[src/rtl/comparator_sweep_pkg.sv]
// Shared types and helpers for the exhaustive comparator sweep.
package comparator_sweep_pkg;

  typedef enum logic [2:0] {
    ST_IDLE,
    ST_DRIVE,
    ST_SAMPLE,
    ST_EMIT,
    ST_DONE
  } state_t;

  // Bits needed to count 0..value-1, never less than one.
  function automatic int unsigned clog2(input int unsigned value);
    int unsigned result;
    result = 1;
    for (int unsigned i = 1; i < 32; i++) begin
      if ((32'd1 << i) < value) result = i + 1;
    end
    return result;
  endfunction

endpackage

[src/rtl/comparator_sweep_counter.sv]
// Operand-pair index {A,B} for the sweep; saturates at the final pair.
module sweep_counter #(
  parameter int unsigned N = 8
) (
  input  logic         clk,
  input  logic         reset_n,
  input  logic         clear,
  input  logic         incr,
  output logic [N-1:0] index,
  output logic         last
);

  assign last = &index;

  always_ff @(posedge clk) begin
    if (!reset_n) begin
      index <= '0;
    end else if (clear) begin
      index <= '0;
    end else if (incr && !last) begin
      index <= index + 1'b1;
    end
  end

endmodule

[src/rtl/comparator_sweep.sv]
// Exhaustive A/B sweep of an external comparator, streaming (A, B, Out) records.
// Optional golden check enabled by defining SWEEP_GOLDEN_EN.
module comparator_sweep
  import comparator_sweep_pkg::*;
#(
  parameter int unsigned WIDTH         = 4,
  parameter int unsigned SETTLE        = 1,
  parameter int unsigned GOLDEN_SIGNED = 0
) (
  input  logic             clk,
  input  logic             reset_n,
  input  logic             start,
  output logic             busy,
  output logic             done,
  output logic [WIDTH-1:0] a_out,
  output logic [WIDTH-1:0] b_out,
  input  logic             cmp_in,
  output logic             res_valid,
  input  logic             res_ready,
  output logic [WIDTH-1:0] res_a,
  output logic [WIDTH-1:0] res_b,
  output logic             res_bit,
  output logic [2*WIDTH:0] ones_count
`ifdef SWEEP_GOLDEN_EN
  ,
  output logic [2*WIDTH:0] err_count,
  output logic             mismatch
`endif
);

  localparam int unsigned IW  = 2 * WIDTH;
  localparam int unsigned OCW = 2 * WIDTH + 1;
  localparam int unsigned CW  = clog2(SETTLE);
  localparam logic [CW-1:0] SETTLE_LAST = CW'(SETTLE - 1);

  state_t          state;
  logic [CW-1:0]   settle_cnt;
  logic [IW-1:0]   index;
  logic            idx_last;
  logic            idx_clear;
  logic            idx_incr;
  logic            accept_start;
  logic            handshake;

  assign accept_start = (state == ST_IDLE) && start;
  assign handshake    = (state == ST_EMIT) && res_valid && res_ready;
  assign idx_clear    = accept_start;
  assign idx_incr     = handshake;

  sweep_counter #(
    .N (IW)
  ) u_index (
    .clk     (clk),
    .reset_n (reset_n),
    .clear   (idx_clear),
    .incr    (idx_incr),
    .index   (index),
    .last    (idx_last)
  );

  // Operands come straight off the index register, so they hold the final pair in IDLE.
  assign a_out = index[IW-1:WIDTH];
  assign b_out = index[WIDTH-1:0];

  always_ff @(posedge clk) begin
    if (!reset_n) begin
      state      <= ST_IDLE;
      busy       <= 1'b0;
      done       <= 1'b0;
      res_valid  <= 1'b0;
      res_bit    <= 1'b0;
      res_a      <= '0;
      res_b      <= '0;
      ones_count <= '0;
      settle_cnt <= '0;
    end else begin
      done <= 1'b0;
      unique case (state)
        ST_IDLE: begin
          if (start) begin
            state      <= ST_DRIVE;
            busy       <= 1'b1;
            ones_count <= '0;
            settle_cnt <= '0;
          end
        end
        ST_DRIVE: begin
          if (settle_cnt == SETTLE_LAST) begin
            state      <= ST_SAMPLE;
            settle_cnt <= '0;
          end else begin
            settle_cnt <= settle_cnt + 1'b1;
          end
        end
        ST_SAMPLE: begin
          res_bit    <= cmp_in;
          res_a      <= a_out;
          res_b      <= b_out;
          ones_count <= ones_count + OCW'(cmp_in);
          res_valid  <= 1'b1;
          state      <= ST_EMIT;
        end
        ST_EMIT: begin
          if (res_ready) begin
            res_valid  <= 1'b0;
            settle_cnt <= '0;
            if (idx_last) begin
              state <= ST_DONE;
              done  <= 1'b1;
            end else begin
              state <= ST_DRIVE;
            end
          end
        end
        ST_DONE: begin
          state <= ST_IDLE;
          busy  <= 1'b0;
        end
        default: state <= ST_IDLE;
      endcase
    end
  end

`ifdef SWEEP_GOLDEN_EN
  logic golden;

  always_comb begin
    golden = 1'b0;
    if (GOLDEN_SIGNED != 0) golden = $signed(a_out) > $signed(b_out);
    else                    golden = a_out > b_out;
  end

  always_ff @(posedge clk) begin
    if (!reset_n) begin
      err_count <= '0;
      mismatch  <= 1'b0;
    end else if (accept_start) begin
      err_count <= '0;
      mismatch  <= 1'b0;
    end else if ((state == ST_SAMPLE) && (cmp_in != golden)) begin
      err_count <= err_count + 1'b1;
      mismatch  <= 1'b1;
    end
  end
`endif

  a_record_held: assert property (@(posedge clk) disable iff (!reset_n)
    (res_valid && !res_ready) |=> (res_valid && $stable(res_a) && $stable(res_b) && $stable(res_bit)));

  a_emit_valid: assert property (@(posedge clk) disable iff (!reset_n)
    (state == ST_EMIT) |-> res_valid);

  a_done_busy: assert property (@(posedge clk) disable iff (!reset_n)
    done |-> busy);

endmodule

[config.mk]
export PLATFORM = asap7
export DESIGN_NAME = comparator_sweep
export DESIGN_NICKNAME = d
export VERILOG_FILES = /design/src/rtl/comparator_sweep_pkg.sv /design/src/rtl/comparator_sweep_counter.sv /design/src/rtl/comparator_sweep.sv
export SDC_FILE = /design/constraint.sdc
export NUM_CORES = 1
export LEC_CHECK = 0
export BUFFER_PORTS_ARGS = -buffer_cell BUFx2_ASAP7_75t_R
export CAP_MARGIN = 25
export CELL_PAD_IN_SITES_DETAIL_PLACEMENT = 1
export CELL_PAD_IN_SITES_GLOBAL_PLACEMENT = 1
export CORE_AREA = 1 1 8.4 8.6
export CORNER = TC
export CTS_BUF_LIST = BUFx16f_ASAP7_75t_R
export DETAILED_ROUTE_END_ITERATION = 6
export DIE_AREA = 0 0 9.4 9.6
export PLACE_DENSITY = 0.89
export SYNTH_ARGS = -nofsm -noshare
export SYNTH_HDL_FRONTEND = slang
export SYNTH_SLANG_ARGS = --single-unit
[constraint.sdc]
# times in ps, capacitances in fF
create_clock -name clk -period 320 [get_ports clk]
set_input_delay 16 -clock clk [delete_from_list [all_inputs] [get_ports clk]]
set_output_delay 16 -clock clk [all_outputs]
set_load 5 [all_outputs]
[asap7_excerpts/config.mk]
# Excerpt of asap7/config.mk
# A value set with ?= is a default, which the design's own settings replace.
export DONT_USE_CELLS          = *x1p*_ASAP7* *xp*_ASAP7*
export DONT_USE_CELLS          += SDF* ICG*
export MIN_ROUTING_LAYER       ?= M2
export MIN_CLK_ROUTING_LAYER   ?= M4
export MAX_ROUTING_LAYER       ?= M7
[asap7_excerpts/tech.lef]
# Excerpt of asap7/lef/asap7_tech_1x_201209.lef
LAYER M1
  TYPE ROUTING ;
  DIRECTION VERTICAL ;
  PITCH 0.036 ;
  WIDTH 0.018 ;
END M1
LAYER M2
  TYPE ROUTING ;
  DIRECTION HORIZONTAL ;
  WIDTH 0.018 ;
  PITCH 0.045 0.036 ;
END M2
LAYER M3
  TYPE ROUTING ;
  DIRECTION VERTICAL ;
  PITCH 0.036 ;
  WIDTH 0.018 ;
END M3
LAYER M4
  TYPE ROUTING ;
  DIRECTION HORIZONTAL ;
  PITCH 0.048 ;
  WIDTH 0.024 ;
END M4
LAYER M5
  TYPE ROUTING ;
  DIRECTION VERTICAL ;
  PITCH 0.048 ;
  WIDTH 0.024 ;
END M5
LAYER M6
  TYPE ROUTING ;
  DIRECTION HORIZONTAL ;
  PITCH 0.064 ;
  WIDTH 0.032 ;
END M6
LAYER M7
  TYPE ROUTING ;
  DIRECTION VERTICAL ;
  PITCH 0.064 ;
  WIDTH 0.032 ;
  TYPE ROUTING ;
  DIRECTION VERTICAL ;
END M7
# Excerpt of asap7/lef/asap7sc7p5t_28_R_1x_220121a.lef
SITE asap7sc7p5t
  CLASS CORE ;
  SIZE 0.054 BY 0.270 ;
END asap7sc7p5t
[asap7_excerpts/setRC.tcl]
# Excerpt of asap7/setRC.tcl
# Resistance in kohm and capacitance in fF, per um of wire. Final timing uses extracted values instead.
set_layer_rc -layer M2 -resistance 4.62311E-02 -capacitance 1.84542E-01
set_layer_rc -layer M3 -resistance 3.63251E-02 -capacitance 1.53955E-01
set_layer_rc -layer M4 -resistance 2.03083E-02 -capacitance 1.89434E-01
set_layer_rc -layer M5 -resistance 1.93005E-02 -capacitance 1.71593E-01
set_layer_rc -layer M6 -resistance 1.18619E-02 -capacitance 1.76146E-01
set_layer_rc -layer M7 -resistance 1.25311E-02 -capacitance 1.47030E-01
set_wire_rc -signal -resistance 3.23151E-02 -capacitance 1.73323E-01
set_wire_rc -clock -resistance 5.13971E-02 -capacitance 1.44549E-01
[asap7_excerpts/cells.lib]
/* An excerpt, not the whole library; the values are those that the flow read. Cells: for some kinds
   of gate, the type with the most instances after synthesis of the first run. It also covers part
   of the worst setup path after layout of the first run. Some of that path's arcs have their delay
   table, with only the index points near the path's slews and loads. Where several tables fit an
   arc's edges, the slowest sets its delay; tables that set no delay on this path are left out.
   Further tables are examples, with their first few index points only. Units and nominal
   conditions, the same in each file, are given once. Everything else is left out. */
/* asap7/lib/NLDM/asap7sc7p5t_AO_RVT_TT_nldm_211120.lib.gz */
library (asap7sc7p5t_AO_RVT_TT_nldm_211120) {
  delay_model : table_lookup;
  capacitive_load_unit (1,ff);
  leakage_power_unit : "1pW";
  time_unit : "1ps";
  voltage_unit : "1V";
  input_threshold_pct_fall : 50;
  input_threshold_pct_rise : 50;
  nom_temperature : 25;
  nom_voltage : 0.7;
  output_threshold_pct_fall : 50;
  output_threshold_pct_rise : 50;
  slew_lower_threshold_pct_fall : 10;
  slew_lower_threshold_pct_rise : 10;
  slew_upper_threshold_pct_fall : 90;
  slew_upper_threshold_pct_rise : 90;
  operating_conditions (PVT_0P7V_25C) {
    process : 1;
    temperature : 25;
    voltage : 0.7;
  }
  lu_table_template (delay_template_7x7_x1) {
    variable_1 : input_net_transition;
    variable_2 : total_output_net_capacitance;
  }
  cell (AO21x1_ASAP7_75t_R) {
    area : 0.08748;
    leakage_power () {
      value : 121.333;
    }
    pin (Y) {
      direction : output;
      function : "(A1 * A2) + (B)";
    }
    pin (A1) {
      direction : input;
      capacitance : 0.556025;
    }
    pin (A2) {
      direction : input;
      capacitance : 0.57002;
    }
    pin (B) {
      direction : input;
      capacitance : 0.570737;
    }
  }
  cell (AO221x1_ASAP7_75t_R) {
    area : 0.1458;
    pin (Y) {
      direction : output;
      function : "(A1 * A2) + (B1 * B2) + (C)";
      timing () {
        related_pin : "C";
        timing_sense : positive_unate;
        timing_type : combinational;
        when : "(A1 * !A2 * B1 * !B2)";
        cell_fall (delay_template_7x7_x1) {
          index_1 ("10, 20");
          index_2 ("0.72, 1.44");
          values ( \
            "30.5744, 34.1732", \
            "33.0316, 36.6469" \
          );
        }
      }
    }
    pin (A1) {
      direction : input;
      capacitance : 0.47191;
    }
    pin (A2) {
      direction : input;
      capacitance : 0.437606;
    }
    pin (B1) {
      direction : input;
      capacitance : 0.517836;
    }
    pin (B2) {
      direction : input;
      capacitance : 0.484954;
    }
    pin (C) {
      direction : input;
      capacitance : 0.481658;
    }
  }
}
/* asap7/lib/NLDM/asap7sc7p5t_INVBUF_RVT_TT_nldm_220122.lib.gz */
library (asap7sc7p5t_INVBUF_RVT_TT_nldm_211120) {
  cell (INVx1_ASAP7_75t_R) {
    area : 0.04374;
    leakage_power () {
      value : 51.1588;
    }
    pin (Y) {
      direction : output;
      function : "!A";
    }
    pin (A) {
      direction : input;
      capacitance : 0.619928;
    }
  }
}
/* asap7/lib/NLDM/asap7sc7p5t_OA_RVT_TT_nldm_211120.lib.gz */
library (asap7sc7p5t_OA_RVT_TT_nldm_211120) {
  power_lut_template (power_template_7x7_x1) {
    variable_1 : input_transition_time;
    variable_2 : total_output_net_capacitance;
  }
  cell (OA211x2_ASAP7_75t_R) {
    area : 0.11664;
    leakage_power () {
      value : 158.446;
    }
    pin (Y) {
      direction : output;
      function : "(A1 * B * C) + (A2 * B * C)";
      internal_power () {
        related_pin : "C";
        when : "(!A1 * A2 * B)";
        rise_power (power_template_7x7_x1) {
          index_1 ("5, 10");
          index_2 ("1.44, 2.88, 5.76");
          values ( \
            "0.182451, 0.188444, 0.196101", \
            "0.18054, 0.186668, 0.194851" \
          );
        }
      }
    }
    pin (A1) {
      direction : input;
      capacitance : 0.488092;
    }
    pin (A2) {
      direction : input;
      capacitance : 0.516908;
    }
    pin (B) {
      direction : input;
      capacitance : 0.393812;
    }
    pin (C) {
      direction : input;
      capacitance : 0.404454;
    }
  }
}
/* asap7/lib/NLDM/asap7sc7p5t_SEQ_RVT_TT_nldm_220123.lib */
library (asap7sc7p5t_SEQ_RVT_TT_nldm_220123) {
  lu_table_template (delay_template_7x7) {
    variable_1 : input_net_transition;
    variable_2 : total_output_net_capacitance;
  }
  power_lut_template (passive_power_template_7x1) {
    variable_1 : input_transition_time;
  }
  cell (DFFHQNx1_ASAP7_75t_R) {
    area : 0.2916;
    leakage_power () {
      value : 229.737;
    }
    pin (QN) {
      direction : output;
      function : "IQN";
      timing () {
        related_pin : "CLK";
        timing_sense : non_unate;
        timing_type : rising_edge;
        cell_fall (delay_template_7x7) {
          index_1 ("5, 10");
          index_2 ("2.88, 5.76, 11.52");
          values ( \
            "58.9449, 71.3712, 92.0028", \
            "60.6831, 73.1098, 93.7363" \
          );
        }
      }
    }
    pin (CLK) {
      direction : input;
      capacitance : 0.474736;
      internal_power () {
        when : "(!D * !QN)";
        fall_power (passive_power_template_7x1) {
          index_1 ("5, 10, 20");
          values ( \
            "0.573837, 0.570405, 0.564506" \
          );
        }
      }
    }
    pin (D) {
      direction : input;
      capacitance : 0.558822;
    }
    ff (IQN,IQNN) {
      clocked_on : "CLK";
      next_state : "!D";
    }
  }
}
/* asap7/lib/NLDM/asap7sc7p5t_SIMPLE_RVT_TT_nldm_211120.lib.gz */
library (asap7sc7p5t_SIMPLE_RVT_TT_nldm_211120) {
  lu_table_template (delay_template_7x7_x1) {
    variable_1 : input_net_transition;
    variable_2 : total_output_net_capacitance;
  }
  cell (NAND2x2_ASAP7_75t_R) {
    area : 0.1458;
    pin (Y) {
      direction : output;
      function : "(!A) + (!B)";
      timing () {
        related_pin : "A";
        timing_sense : negative_unate;
        timing_type : combinational;
        cell_rise (delay_template_7x7_x1) {
          index_1 ("20, 40, 80");
          index_2 ("5.76, 11.52");
          values ( \
            "24.5359, 36.0475", \
            "32.0861, 43.7188", \
            "43.8463, 58.3173" \
          );
        }
      }
    }
    pin (A) {
      direction : input;
      capacitance : 1.92205;
    }
    pin (B) {
      direction : input;
      capacitance : 2.03952;
    }
  }
  cell (NOR2x1_ASAP7_75t_R) {
    area : 0.08748;
    pin (Y) {
      direction : output;
      function : "(!A * !B)";
      timing () {
        related_pin : "B";
        timing_sense : negative_unate;
        timing_type : combinational;
        cell_fall (delay_template_7x7_x1) {
          index_1 ("40, 80, 160");
          index_2 ("5.76, 11.52, 23.04");
          values ( \
            "36.3938, 55.0684, 92.5107", \
            "48.7026, 69.7167, 107.044", \
            "66.0905, 94.0984, 135.964" \
          );
        }
      }
    }
    pin (A) {
      direction : input;
      capacitance : 1.00136;
    }
    pin (B) {
      direction : input;
      capacitance : 1.01718;
    }
  }
  cell (OR3x1_ASAP7_75t_R) {
    area : 0.08748;
    leakage_power () {
      value : 98.7865;
    }
    pin (Y) {
      direction : output;
      function : "(A) + (B) + (C)";
    }
    pin (A) {
      direction : input;
      capacitance : 0.591509;
    }
    pin (B) {
      direction : input;
      capacitance : 0.553062;
    }
    pin (C) {
      direction : input;
      capacitance : 0.553348;
    }
  }
}
* Word level (Yosys, flattened, before mapping) *
Cells that the tools add are included.

word-level totals
  word-level logic and storage cells = 54
  flip-flop bits (word level) = 33
  output and inout bits = 29

operators by class
  bitwise logic cells = 1
  equality and inequality tests = 7
  mux-type cells = 15
  reduce and logical (&&, ||, !) cells = 18
  $add $sub $neg = 3

operators with widths
  operator                                              number
  one-hot mux 9 bit (2 select lines)                    1
  2-to-1 mux 3 bit                                      4
  one-hot mux 3 bit (4 select lines)                    1
  adder 9 x 1 -> 9 bit                                  1
  2-to-1 mux 9 bit                                      1
  AND reduction 3 bit                                   3
  adder 8 x 1 -> 8 bit (second input constant)          1
  AND reduction 8 bit                                   1
  equality test 3 x 2 -> 1 bit (second input constant)  2
  inequality test 2 bit (second input constant)         3
  AND reduction 2 bit                                   3
  nonzero test 2 bit                                    3
  2-to-1 mux 1 bit                                      5
  logical AND 1 bit                                     4
  one-hot mux 1 bit (2 select lines)                    2
  equality test 3 x 1 -> 1 bit (second input constant)  1
  equality test 3 bit (second input constant)           1
  zero test 3 bit                                       1
  one-hot mux 1 bit (3 select lines)                    1
  nonzero test 3 bit                                    1
  OR reduction 2 bit                                    1
  adder 1 bit (second input constant)                   1
  zero test 1 bit                                       1
  NOT 1 bit                                             1

* Depth between registers and ports, before layout *
Gate-level depths: netlist of the first run.

  depth in word-level cells = 4
  gate-level depth with buffers = 7
  gate-level depth less buffers = 4

* Cells and area by module *
From an unflattened synthesis of the first run, not the netlist that was laid out.

unflattened totals
  cells, all modules = 185
  area, all modules = 22.934 sq um

modules (own cells, without submodules)
  module            cells an instance  sequential area each (sq um)  area an instance (sq um)  times used
  comparator_sweep  137                6.998                         17.175                    1
  sweep_counter     48                 2.333                         5.759                     1

* Worst setup path before layout of the first run *
No wires, ideal clock.

  path type = flip-flop to flip-flop
  start = register u_index.index[2]
  end = register u_index.index[7]
  library setup time = 21.1 ps
  arrival = 226.9 ps
  stages on the path, launching flop included = 5
  setup slack = 72.0 ps
  cells stage by stage = DFFHQNx1 > OR4x1 > OR5x1 > OR4x1 > AOI21x1

on the way
  cells in the longest elaborated chain, start to end = 3
  elaborated cells on any way between the ends = 4

RTL lines
  item                                                                          line                            source
  start, declared                                                               comparator_sweep_counter.sv:9   output logic [N-1:0] index,
  start signal, assigned                                                        comparator_sweep_counter.sv:21  index <= index + 1'b1;
  parallel branches: the longest is 3 deep, another holds adder 8 x 1 -> 8 bit  n/a

Several ways; the timed one is not identified.
A chain may end at the register's enable or synchronous reset.

* Worst setup path in the final report of the first run *
  start = register state[2]
  end = register ones_count[6]

on the way
  cells in the longest elaborated chain, start to end = 3
  elaborated cells on any way between the ends = 6

RTL lines
  item                                                                   line                    source
  start, declared                                                        comparator_sweep.sv:36  state_t state;
  start signal, assigned                                                 comparator_sweep.sv:67  state <= ST_IDLE;
  start signal, assigned                                                 comparator_sweep.sv:81  state <= ST_DRIVE;
  start signal, assigned                                                 comparator_sweep.sv:89  state <= ST_SAMPLE;
  equality test 3 x 2 -> 1 bit or zero test 3 bit (tied branches)        comparator_sweep.sv:78  unique case (state)
  nonzero test 2 bit (no line) or inequality test 2 bit (tied branches)  n/a
  AND reduction 2 bit (no line)                                          n/a
  end signal, assigned                                                   comparator_sweep.sv:99  ones_count <= ones_count + OCW'(cmp_in);
  end, declared                                                          comparator_sweep.sv:23  output logic [2*WIDTH:0] ones_count

Several ways; a longest one is shown, not always the timed one.

* The excerpt's cells in the synthesized netlist of the first run *
instances and area
  cell              number  total area (sq um)
  INVx1             36      1.575
  DFFHQNx1          32      9.331
  OA211x2           18      2.100
  OR3x1             16      1.400
  AO21x1            8       0.700
  NOR2x1            5       0.437
  AO221x1           1       0.146
  NAND2x2           1       0.146
  other types (17)  69      6.998
  total             186     22.832

* Worst setup path after layout of the first run, arc by arc *
With extracted wires. A load is pins plus wire; the timer also models wire resistance, so a delay can differ from the table's value at that load.

launch
  path type = flip-flop to flip-flop
  clock arrival at the launching flip-flop = 39.6 ps

arcs
  cell      pins     edges       input wire delay (ps)  slew at the input (ps)  load (fF)  arc delay (ps)  arrival at the output (ps)
  DFFHQNx1  CLK->QN  rise->fall  0.0                    9.7                     7.25       78.1            117.7
  NAND2x2   A->Y     fall->rise  0.5                    64.9                    8.63       45.5            163.7
  NOR2x1    B->Y     rise->fall  0.8                    56.8                    5.86       41.6            206.1
  OA211x2   C->Y     fall->fall  0.6                    51.9                    0.53       51.4            258.1
  AO221x1   C->Y     fall->fall  0.0                    12.8                    0.63       30.8            289.0

at the end point
  arrival = 289.0 ps
  data required time = 353.5 ps
  setup slack = 64.5 ps

==> flow_summary.yaml, run 1 <==
timing:
  max-slew-margin-rel_pct: 74.9
  setup_ws_ps: 64.5
  worst_slew_pin_slew_ps: 80.2
  rsz_0062_raised_after_global_routing: "no"
  timing.fmax_mhz: 3910
  fin_worst_skew_ps: 2.29
  setup-violations-final: 0
  period_share_pct: 79.8
  tns_ps: 0
  layout_min_cycle_time_ps: 256
  fin_max_slew_vios: 0
  finalHoldViolations: 0
placement:
  preCtsSetupSlack_ps: 62.9
  detailedPlacementHpwl_um: 363
  io_buffer_count: 33
  detailed_place.area_sq_um: 26.1
  final_gp_congestion: 0.498
die:
  placeableCoreArea_sq_um: 53.5
  floorplan.initialDensity_pct: 42.6
  num_io_pins: 34
  floorplan.die_area_sq_um: 90.2
  floorplan.rows: 27
  die_width_um: 9.40
  die_h_um: 9.60
synth:
  ys_seq_elements: 32
  ys_seq_area_share_pct: 40.9
  cell_count_after_synthesis: 186
  ys_types: 25
  mappedNetlistNets: 191
  synthesis.area_per_instance_sq_um: 0.123
  ys.warnings.count: 1
  synth.cell_area_sq_um: 22.8
clock_network:
  tritoncts_clock_tree: "done"
  max-clock-path-buffers: 2
  clock_sink_count: 32
  tritoncts.num_buffers: 5
  cts-resized-gates: 0
  cts_hold_buf: 0
  post-cts-setup-buffers: 0
  clk-insertion-delay-late_ps: 40
  worst_setup_hold_path_clk_slew_ps: 10
  h_tree_levels: 2
  clk_root_buf: "BUFx16f_ASAP7_75t_R"
critical_path:
  ff2ff_setup_slack_ps: 64
  path_class: "reg -> reg"
  worst-path-max-fanout: 12
  r2r_start: "state[2]"
  worst_setup_path_start_kind: "flip-flop"
  cp-end-kind: "flip-flop"
  delay_contributed_by_the_slowest_stage_of_the_critical_path_ps: 78
  worst_ep_required_time_ps: 354
  timing.reg2reg.worst_path_depth: 4
  cp-endpoint: "ones_count[6]"
  critical_path_arrival_ps: 289
  crit_path_cell_trace: "NAND2x2 > NOR2x1 > OA211x2 > AO221x1"
  timing.rr.end: "ones_count[6]"
  cp_slowest_cell: "DFFHQNx1_ASAP7_75t_R"
  launch_point_of_the_worst_path: "state[2]"
detailed_routing:
  drc: 0
  detail_route.iter0.violations: 28
  avgViaCountPerCell: 6.48
  wl_m3_um: 235
  antenna_left: 0
  dr_wl_m4_um: 44
  m2_length_um: 181
  drt_wl_total_um: 482
  drt_pass1_iterations: 2
  wl_per_cell_um: 1.78
  vias: 1755
flow_run:
  maxCapViolations: 0
global_route:
  wire_length_of_the_first_global_routing_pass_um: 780
  first_global_vias: 1737
  grt-ovfl-total: 0
  grt_usage_pct: 6.93
  grt_max_degree: 27
min_path:
  timing.hold.worst.class: "in -> reg"
power:
  vdd_ir_drop_max_v: 0.00403
  power.density_nw_per_um2: 11800
  static-leakage-power_nw: 26.0
  p_total_mw: 0.328
final_layout:
  final_cell_area_sq_um: 27.8
  most-common-layout-cells: "INVx1_ASAP7_75t_R (36), BUFx2_ASAP7_75t_R (33), DFFHQNx1_ASAP7_75t_R (32)"
  share_of_cells_above_drive_strength_1_pct: 36.9
  n_antenna_cell: 0
  nets: 222
  fill_cells: 384
  layout_commonest_cell: "INVx1_ASAP7_75t_R"
  syn2layout_area_growth_pct: 22.0
run_status:
  run_status: "completed"
-- cell usage after synthesis --
library cell          count  area share (%)
AO21x1_ASAP7_75t_R        8             3.1
AND3x1_ASAP7_75t_R        5             1.9
BUFx2_ASAP7_75t_R         7             2.2
AOI211x1_ASAP7_75t_R      2             1.5
DFFHQNx1_ASAP7_75t_R     32              41
OA211x2_ASAP7_75t_R      18             9.2
BUFx3_ASAP7_75t_R         4             1.5
AND5x1_ASAP7_75t_R        4             2.0
OR3x1_ASAP7_75t_R        16             6.1
NOR3x1_ASAP7_75t_R        2             1.4
NOR2x1_ASAP7_75t_R        5             1.9
OR4x1_ASAP7_75t_R         7             3.1
OAI21x1_ASAP7_75t_R       7             3.6
OR2x2_ASAP7_75t_R         7             2.7
AND2x2_ASAP7_75t_R        7             2.7
NAND2x1_ASAP7_75t_R       3             1.1
AND4x1_ASAP7_75t_R        2            0.89
OR2x4_ASAP7_75t_R         1            0.51
OR5x1_ASAP7_75t_R         3             1.5
AO221x1_ASAP7_75t_R       1            0.64
AO32x1_ASAP7_75t_R        3             1.5
NAND2x2_ASAP7_75t_R       1            0.64
INVx1_ASAP7_75t_R        36             6.9
AOI21x1_ASAP7_75t_R       1            0.51
OA21x2_ASAP7_75t_R        4             1.8
-- flip-flops by register name, indices dropped and copies added, names as in the netlist --
| register | flops |
|---|---|
| ones_count | 9 |
| state | 3 |
| u_index.index | 8 |
| res_b | 4 |
| res_a | 4 |
| busy | 1 |
| res_valid | 1 |
| done | 1 |
| res_bit | 1 |
-- cell families (layout without fill, tap and decap cells) --
| family | count (synthesis) | in the layout | synth area share, % |
|---|---|---|---|
| AND/OR/NAND/NOR | 63 | 63 | 26.6 |
| flip-flops | 32 | 32 | 40.9 |
| buffers and inverters | 47 | 78 | 10.7 |
| AO/OA/AOI/OAI | 44 | 44 | 21.8 |
-- final cells by class --
| type | count | area [sq um] | share of cell area [%] |
|---|---|---|---|
| Inverter | 36 | 1.57 | 5.65 |
| Clock buffer | 5 | 1.60 | 5.76 |
| Timing Repair Buffer | 35 | 2.58 | 9.27 |
| Multi-Input combinational cell | 107 | 11.1 | 39.7 |
| Tap cell | 54 | 1.57 | 5.65 |
| Clock inverter | 2 | 0.117 | 0.419 |
| Sequential cell | 32 | 9.33 | 33.5 |
-- power by group --
| group | switching, mW | total, mW | internal (mW) |
|---|---|---|---|
| Combinational | 0.0234 | 0.0390 | 0.0156 |
| Clock | 0.0503 | 0.159 | 0.109 |
| Sequential | 0.00267 | 0.130 | 0.127 |
| Total | 0.0763 | 0.328 | 0.252 |
-- metrics by stage --
step                hold slack, ps  util (%)  instances
floorplan                     24.0         -        186
finish                        4.34      52.0        271
global route                  3.63      52.0        271
CTS                           3.76      52.0        271
global placement              46.6      48.8        264
detailed placement            45.9      48.8        264
-- routing by layer --
metal | part of all wire (%) | GRT usage [%] | vias up
M1 | - | - | 705
M2 | 38 | 14.1 | 943
M3 | 49 | 14.2 | 86
M4 | 9.1 | 2.60 | 21
M5 | 4.1 | 2.78 | 0
M6 | 0 | 0 | 0
M7 | 0 | 0 | -
-- worst min path at each step --
stage,from,endpoint,slack [ps],cells past startpoint
final,res_ready,done,4,2
after detailed placement,res_ready,state[2],46,2
after floorplan,res_ready,done,24,1
after global routing,res_ready,done,4,2
after CTS,res_ready,done,4,2
after global placement,res_ready,state[2],47,2
-- worst max-delay path, delay by kind of cell (launching register included) --
| family | cells | cell delay [ps] |
|---|---|---|
| and+or+nand+nor | 2 | 87 |
| AOI/OAI and AO/OA | 2 | 82 |
| DFF | 1 | 78 |
No activity file was read; power rests on OpenSTA's default activity.
==> run 2: changes to the inputs <==
--- a/config.mk
+++ b/config.mk
@@ -9,12 +9,12 @@
 export CAP_MARGIN = 25
 export CELL_PAD_IN_SITES_DETAIL_PLACEMENT = 1
 export CELL_PAD_IN_SITES_GLOBAL_PLACEMENT = 1
-export CORE_AREA = 1 1 8.4 8.6
+export CORE_AREA = 1 1 8.8 9
 export CORNER = TC
 export CTS_BUF_LIST = BUFx16f_ASAP7_75t_R
 export DETAILED_ROUTE_END_ITERATION = 6
-export DIE_AREA = 0 0 9.4 9.6
-export PLACE_DENSITY = 0.89
+export DIE_AREA = 0 0 9.8 10
+export PLACE_DENSITY = 0.85
 export SYNTH_ARGS = -nofsm -noshare
 export SYNTH_HDL_FRONTEND = slang
 export SYNTH_SLANG_ARGS = --single-unit
==> constraint.sdc (replaced) <==
# times in ps, capacitances in fF
create_clock -name clk -period 220 [get_ports clk]
set_input_delay 11 -clock clk [delete_from_list [all_inputs] [get_ports clk]]
set_output_delay 11 -clock clk [all_outputs]
set_load 5 [all_outputs]
==> run 2 against run 1 <==
  * The flow now finishes with violations (negative setup slack)
  * Final area is 8.5% higher
  * Sequential power is 45% higher
  * Sequential cell count stayed put
  * Power is 46% higher
  * Setup slack worse by 70 ps
  * Critical endpoint is now u_index.index[7]
==> flow_summary.yaml, run 2 (same netlist as run 1, synthesis figures left out) <==
final_layout:
  largest_reg_flops: 9
  final_cell_area_sq_um: 30.2
  nets: 246
  share_of_cells_above_drive_strength_1_pct: 43.9
  register_containing_the_most_flip_flops_in_the_final_layout: "ones_count"
  layout_commonest_cell: "INVx1_ASAP7_75t_R"
  most-common-layout-cells: "INVx1_ASAP7_75t_R (35), BUFx2_ASAP7_75t_R (34), DFFHQNx1_ASAP7_75t_R (32)"
  layout_top_registers: "ones_count x9, u_index.index x8"
  syn2layout_area_growth_pct: 32.4
  n_antenna_cell: 0
  non_filler_instance_count_after_layout: 297
die:
  num_io_pins: 34
  floorplan.die_area_sq_um: 98.0
  die_h_um: 10
  floorplan.initialDensity_pct: 37.8
  floorplan.rows: 29
  die_width_um: 9.80
  placeableCoreArea_sq_um: 60.5
detailed_routing:
  wl_per_cell_um: 1.65
  detail_route.iter0.violations: 51
  drt_pass1_iterations: 4
  antenna_left: 0
  avgViaCountPerCell: 6.29
  drc: 0
  vias: 1869
  drt_wl_total_um: 491
critical_path:
  worst_ep_required_time_ps: 246
  worst-path-max-fanout: 4
  launch_point_of_the_worst_path: "u_index.index[1]"
  critical_path_arrival_ps: 252
  delay_contributed_by_the_slowest_stage_of_the_critical_path_ps: 62
  cp-end-kind: "flip-flop"
  worst_path_most_repeated_cell: "OR4x1_ASAP7_75t_R"
  cp_slowest_cell: "OR5x1_ASAP7_75t_R"
  critical_path.top_delay_family: "simple AND/OR/NAND/NOR gates"
  path_class: "reg -> reg"
  worst_setup_path_start_kind: "flip-flop"
  r2r_start: "u_index.index[1]"
  crit_path_cell_trace: "OR4x1 > OR5x1 > OR4x1 > AOI21x1"
  worst-path-buf-inv: 0
placement:
  preCtsSetupSlack_ps: -10.6
  detailed_place.area_sq_um: 28.1
  io_buffer_count: 33
  final_gp_congestion: 0.518
  detailedPlacementHpwl_um: 378
  placedCellCount: 289
timing:
  setup_ws_ps: -5.51
  rsz_0062_raised_after_global_routing: "yes"
  worst_slew_pin_slew_ps: 55.8
  setup-violations-final: 1
  timing.fmax_mhz: 4430
  layout_min_cycle_time_ps: 226
  fin_worst_skew_ps: 2.44
  period_share_pct: 103
  fin_max_slew_vios: 0
  max-slew-margin-rel_pct: 82.6
  tns_ps: -5.51
  finalHoldViolations: 0
  timing.hold.ws_ps: 3.92
run_status:
  failed_checks: "negative setup slack"
  run_status: "complete, but fails checks"
global_route:
  grt-ovfl-total: 0
  grt_max_degree: 16
  grt_usage_pct: 6.27
  wire_length_of_the_first_global_routing_pass_um: 795
  first_global_vias: 1756
power:
  p_switching_mw: 0.108
  power.density_nw_per_um2: 15900
  power.share.sequential_pct: 39.1
  comb_power_share_pct: 14.0
  power_switching_share_pct: 22.6
  power.internal_mw: 0.371
  clock_power_share_pct: 46.9
  static-leakage-power_nw: 30.6
  vdd_ir_drop_max_v: 0.00510
clock_network:
  tritoncts.num_buffers: 5
  clk-insertion-delay-late_ps: 40
  h_tree_levels: 2
  clk_root_buf: "BUFx16f_ASAP7_75t_R"
  clock_sink_count: 32
  max-clock-path-buffers: 2
  tritoncts_clock_tree: "done"
  worst_setup_hold_path_clk_slew_ps: 9
min_path:
  timing.hold.worst.class: "in -> reg"
  worstHoldStart: "cmp_in"
flow_run:
  maxCapViolations: 0
-- run 2: final timing paths --
check	end	slack [ps]	depth (start not counted)
hold reg to reg	ones_count[7]	63	1
setup reg to reg	u_index.index[7]	-6	4
hold / removal	res_bit	4	2
setup / recovery	u_index.index[7]	-6	4
-- run 2: per-stage QoR --
| stage | utilization [%] | total power, mW |
|---|---|---|
| finish | 50.0 | 0.480 |
| floorplan | - | 0.239 |
| detailed placement | 46.5 | 0.254 |
| global route | 50.0 | 0.489 |
| global placement | 46.5 | 0.254 |
| CTS | 49.5 | 0.478 |
-- run 2: area by class of cell --
cell class | count | area (sq um)
clock buffer | 5 | 1.60
fill | 443 | 30.2
inverter | 36 | 1.59
multi-input combinational | 107 | 11.2
sequential | 32 | 9.33
tap | 58 | 1.69
timing repair buffer | 59 | 4.78
-- run 2: worst reg2reg max path, stage by stage (launching register included) --
cell,delay [ps]
DFFHQNx1_ASAP7_75t_R,52
OR4x1_ASAP7_75t_R,44
OR5x1_ASAP7_75t_R,62
OR4x1_ASAP7_75t_R,42
AOI21x1_ASAP7_75t_R,13
-- run 2: power groups by stage --
stage,clock network (mW),registers (mW),logic [mW]
6_report,0.225,0.188,0.0671
5_1_grt,0.231,0.188,0.0699
4_1_cts,0.226,0.188,0.0650
3_5_place_dp,0,0.191,0.0633
3_3_place_gp,0,0.191,0.0627
2_1_floorplan,0,0.190,0.0482
-- run 2: per-layer routing --
metal | up-vias | track usage, % | wire length (um)
M7 | - | 0 | 0
M6 | 0 | 0 | 0
M5 | 0 | 1.97 | 17
M4 | 26 | 2.30 | 36
M3 | 82 | 12.2 | 231
M2 | 1010 | 14.0 | 205
M1 | 751 | - | -
-- run 2: what timing repair did --
action	4_1_cts	5_1_grt
endpoints found under the setup margin	6	9
pin swaps	0	3
setup buffers	0	2
hold buffers	0	1
resized for setup	4	2
endpoints found under the hold margin	0	1
==> run 3: changes to the inputs <==
--- a/config.mk
+++ b/config.mk
@@ -11,7 +11,6 @@
 export CELL_PAD_IN_SITES_GLOBAL_PLACEMENT = 1
 export CORE_AREA = 1 1 8.8 9
 export CORNER = TC
-export CTS_BUF_LIST = BUFx16f_ASAP7_75t_R
 export DETAILED_ROUTE_END_ITERATION = 6
 export DIE_AREA = 0 0 9.8 10
 export PLACE_DENSITY = 0.85
==> run 3 against run 2 <==
  * The run still ends with negative setup slack unresolved
  * Combinational power rose by 3%
  * Critical path depth did not move
  * Hold slack got worse by 0.074 ps
  * Clock-buffer cell count did not move
  * Final area fell by 2.3%
  * Non-clock buffer count rose by 7
  * Global-route usage fell by 0.16 points
  * Wire length fell by 0.81%
  * Via count fell by 0.54%
  * Power fell by 32%
==> flow_summary.yaml, run 3 (same netlist as run 1, synthesis figures left out) <==
run_status:
  run_status: "complete, but fails checks"
  failed_checks: "negative setup slack"
final_layout:
  layout_commonest_cell: "BUFx2_ASAP7_75t_R"
  register_containing_the_most_flip_flops_in_the_final_layout: "ones_count"
  area.sequential_sq_um: 9.33
  fill_cells: 458
  largest_reg_flops: 9
  multi_input_area_sq_um: 11.2
  n_antenna_cell: 0
  share_of_cells_above_drive_strength_1_pct: 45.5
  final_design_utilization_pct: 48.9
  nets: 253
  most-common-layout-cells: "BUFx2_ASAP7_75t_R (43), INVx1_ASAP7_75t_R (35), DFFHQNx1_ASAP7_75t_R (32)"
  layout_top_registers: "ones_count x9, u_index.index x8"
  syn2layout_area_growth_pct: 29.4
critical_path:
  critical_path.top_delay_family: "simple AND/OR/NAND/NOR gates"
  crit_path_cell_trace: "OR4x1 > OR5x1 > OR4x1 > AOI21x1"
  critical_path_arrival_ps: 269
  worst-path-max-fanout: 4
  delay_contributed_by_the_slowest_stage_of_the_critical_path_ps: 62
  path_class: "reg -> reg"
  cp-end-kind: "flip-flop"
  worst_setup_path_start_kind: "flip-flop"
  cp_slowest_cell: "OR5x1_ASAP7_75t_R"
  worst_path_most_repeated_cell: "OR4x1_ASAP7_75t_R"
  worst-path-buf-inv: 0
  worst_ep_required_time_ps: 261
die:
  floorplan.initialDensity_pct: 37.8
  floorplan.rows: 29
  die_width_um: 9.80
  num_io_pins: 34
  die_h_um: 10
  floorplan.die_area_sq_um: 98.0
  placeableCoreArea_sq_um: 60.5
timing:
  fin_worst_skew_ps: 4.55
  finalHoldViolations: 0
  fin_max_slew_vios: 0
  layout_min_cycle_time_ps: 228
  setup-violations-final: 2
  timing.fmax_mhz: 4380
  worst_slew_pin_slew_ps: 55.3
  period_share_pct: 104
  setup_ws_ps: -8.25
  rsz_0062_raised_after_global_routing: "yes"
  max-slew-margin-rel_pct: 82.7
  tns_ps: -8.81
clock_network:
  clk-insertion-delay-late_ps: 50
  tritoncts_clock_tree: "done"
  tritoncts.num_buffers: 5
  max-clock-path-buffers: 2
  worst_setup_hold_path_clk_slew_ps: 29
  clk_root_buf: "BUFx2_ASAP7_75t_R"
  clock_sink_count: 32
  h_tree_levels: 2
global_route:
  grt-ovfl-total: 0
  wire_length_of_the_first_global_routing_pass_um: 781
  grt_usage_pct: 6.11
  first_global_vias: 1759
  grt_max_degree: 16
placement:
  io_buffer_count: 33
  detailedPlacementHpwl_um: 378
  final_gp_congestion: 0.518
detailed_routing:
  detail_route.iter0.violations: 37
  m2_length_um: 204
  drc: 0
  wl_per_cell_um: 1.60
  vias: 1859
  avgViaCountPerCell: 6.12
  drt_pass1_iterations: 3
  wl_m3_um: 232
  dr_wl_m4_um: 33
  drt_wl_total_um: 487
  antenna_left: 0
power:
  power_switching_share_pct: 28.2
  static-leakage-power_nw: 29.3
  power.density_nw_per_um2: 11100
  vdd_ir_drop_max_v: 0.00246
  power.share.sequential_pct: 56.0
  power.internal_mw: 0.236
  comb_power_share_pct: 21.0
  clock_power_share_pct: 23.0
  p_switching_mw: 0.0925
min_path:
  timing.hold.worst.class: "in -> reg"
flow_run:
  maxCapViolations: 0
run 3: changes by cell type in the layout (fill, tap and decap cells not counted), sizes merged:
cell / delta
BUF: +7
run 3: what timing repair did:
action / CTS / global route
setup endpoints to repair: 7 / 10
setup buffers: 0 / 5
hold buffers: 4 / 1
resized for setup: 4 / 2
hold endpoints to repair: 6 / 2
pin swaps: 0 / 2
run 3: worst reg2reg max path, delay by kind of cell (launching register included):
kind            cells  stage delay, ps
flops               1              58
simple gates        3             148
compound gates      1              13
run 3: power groups by stage:
stage / Combinational, mW / Clock, mW / Sequential, mW
floorplan: 0.0482 / 0 / 0.190
global placement: 0.0627 / 0 / 0.191
detailed placement: 0.0633 / 0 / 0.191
CTS: 0.0659 / 0.0762 / 0.184
global route: 0.0718 / 0.0812 / 0.184
finish: 0.0689 / 0.0756 / 0.184
run 3: cell type report:
type / count / share of cell area (%)
Timing Repair Buffer: 66 / 18.1
Clock buffer: 5 / 1.23
Multi-Input combinational cell: 107 / 38.0
Tap cell: 58 / 5.73
Inverter: 36 / 5.38
Sequential cell: 32 / 31.6
run 3: path summary, 6_finish.rpt:
path,to,startpoint,cells past startpoint,slack (ps)
setup reg to reg,u_index.index[7],u_index.index[1],4,-8
setup / recovery,u_index.index[7],u_index.index[1],4,-8
hold reg to reg,ones_count[7],ones_count[7],1,62
hold / removal,res_bit,cmp_in,3,4
run 3: per-stage QoR:
step | instance area, sq um | hold slack (ps) | setup WS [ps] | instances | power [mW]
3_5_place_dp | 28.1 | 41.5 | -10.6 | 289 | 0.254
6_report | 29.5 | 3.84 | -8.25 | 304 | 0.328
5_1_grt | 29.5 | 1.87 | -15.7 | 304 | 0.337
3_3_place_gp | 28.1 | 40.7 | -5.92 | 289 | 0.254
2_1_floorplan | 22.9 | 19.0 | -22.4 | 186 | 0.239
4_1_cts | 29.0 | 1.14 | -8.52 | 298 | 0.326
run 3: layer usage:
metal	share of wire (%)	global-route usage (%)
M2	42	13.5
M3	48	11.9
M4	6.8	2.18
M5	3.5	2.06
M6	0	0
M7	0	0
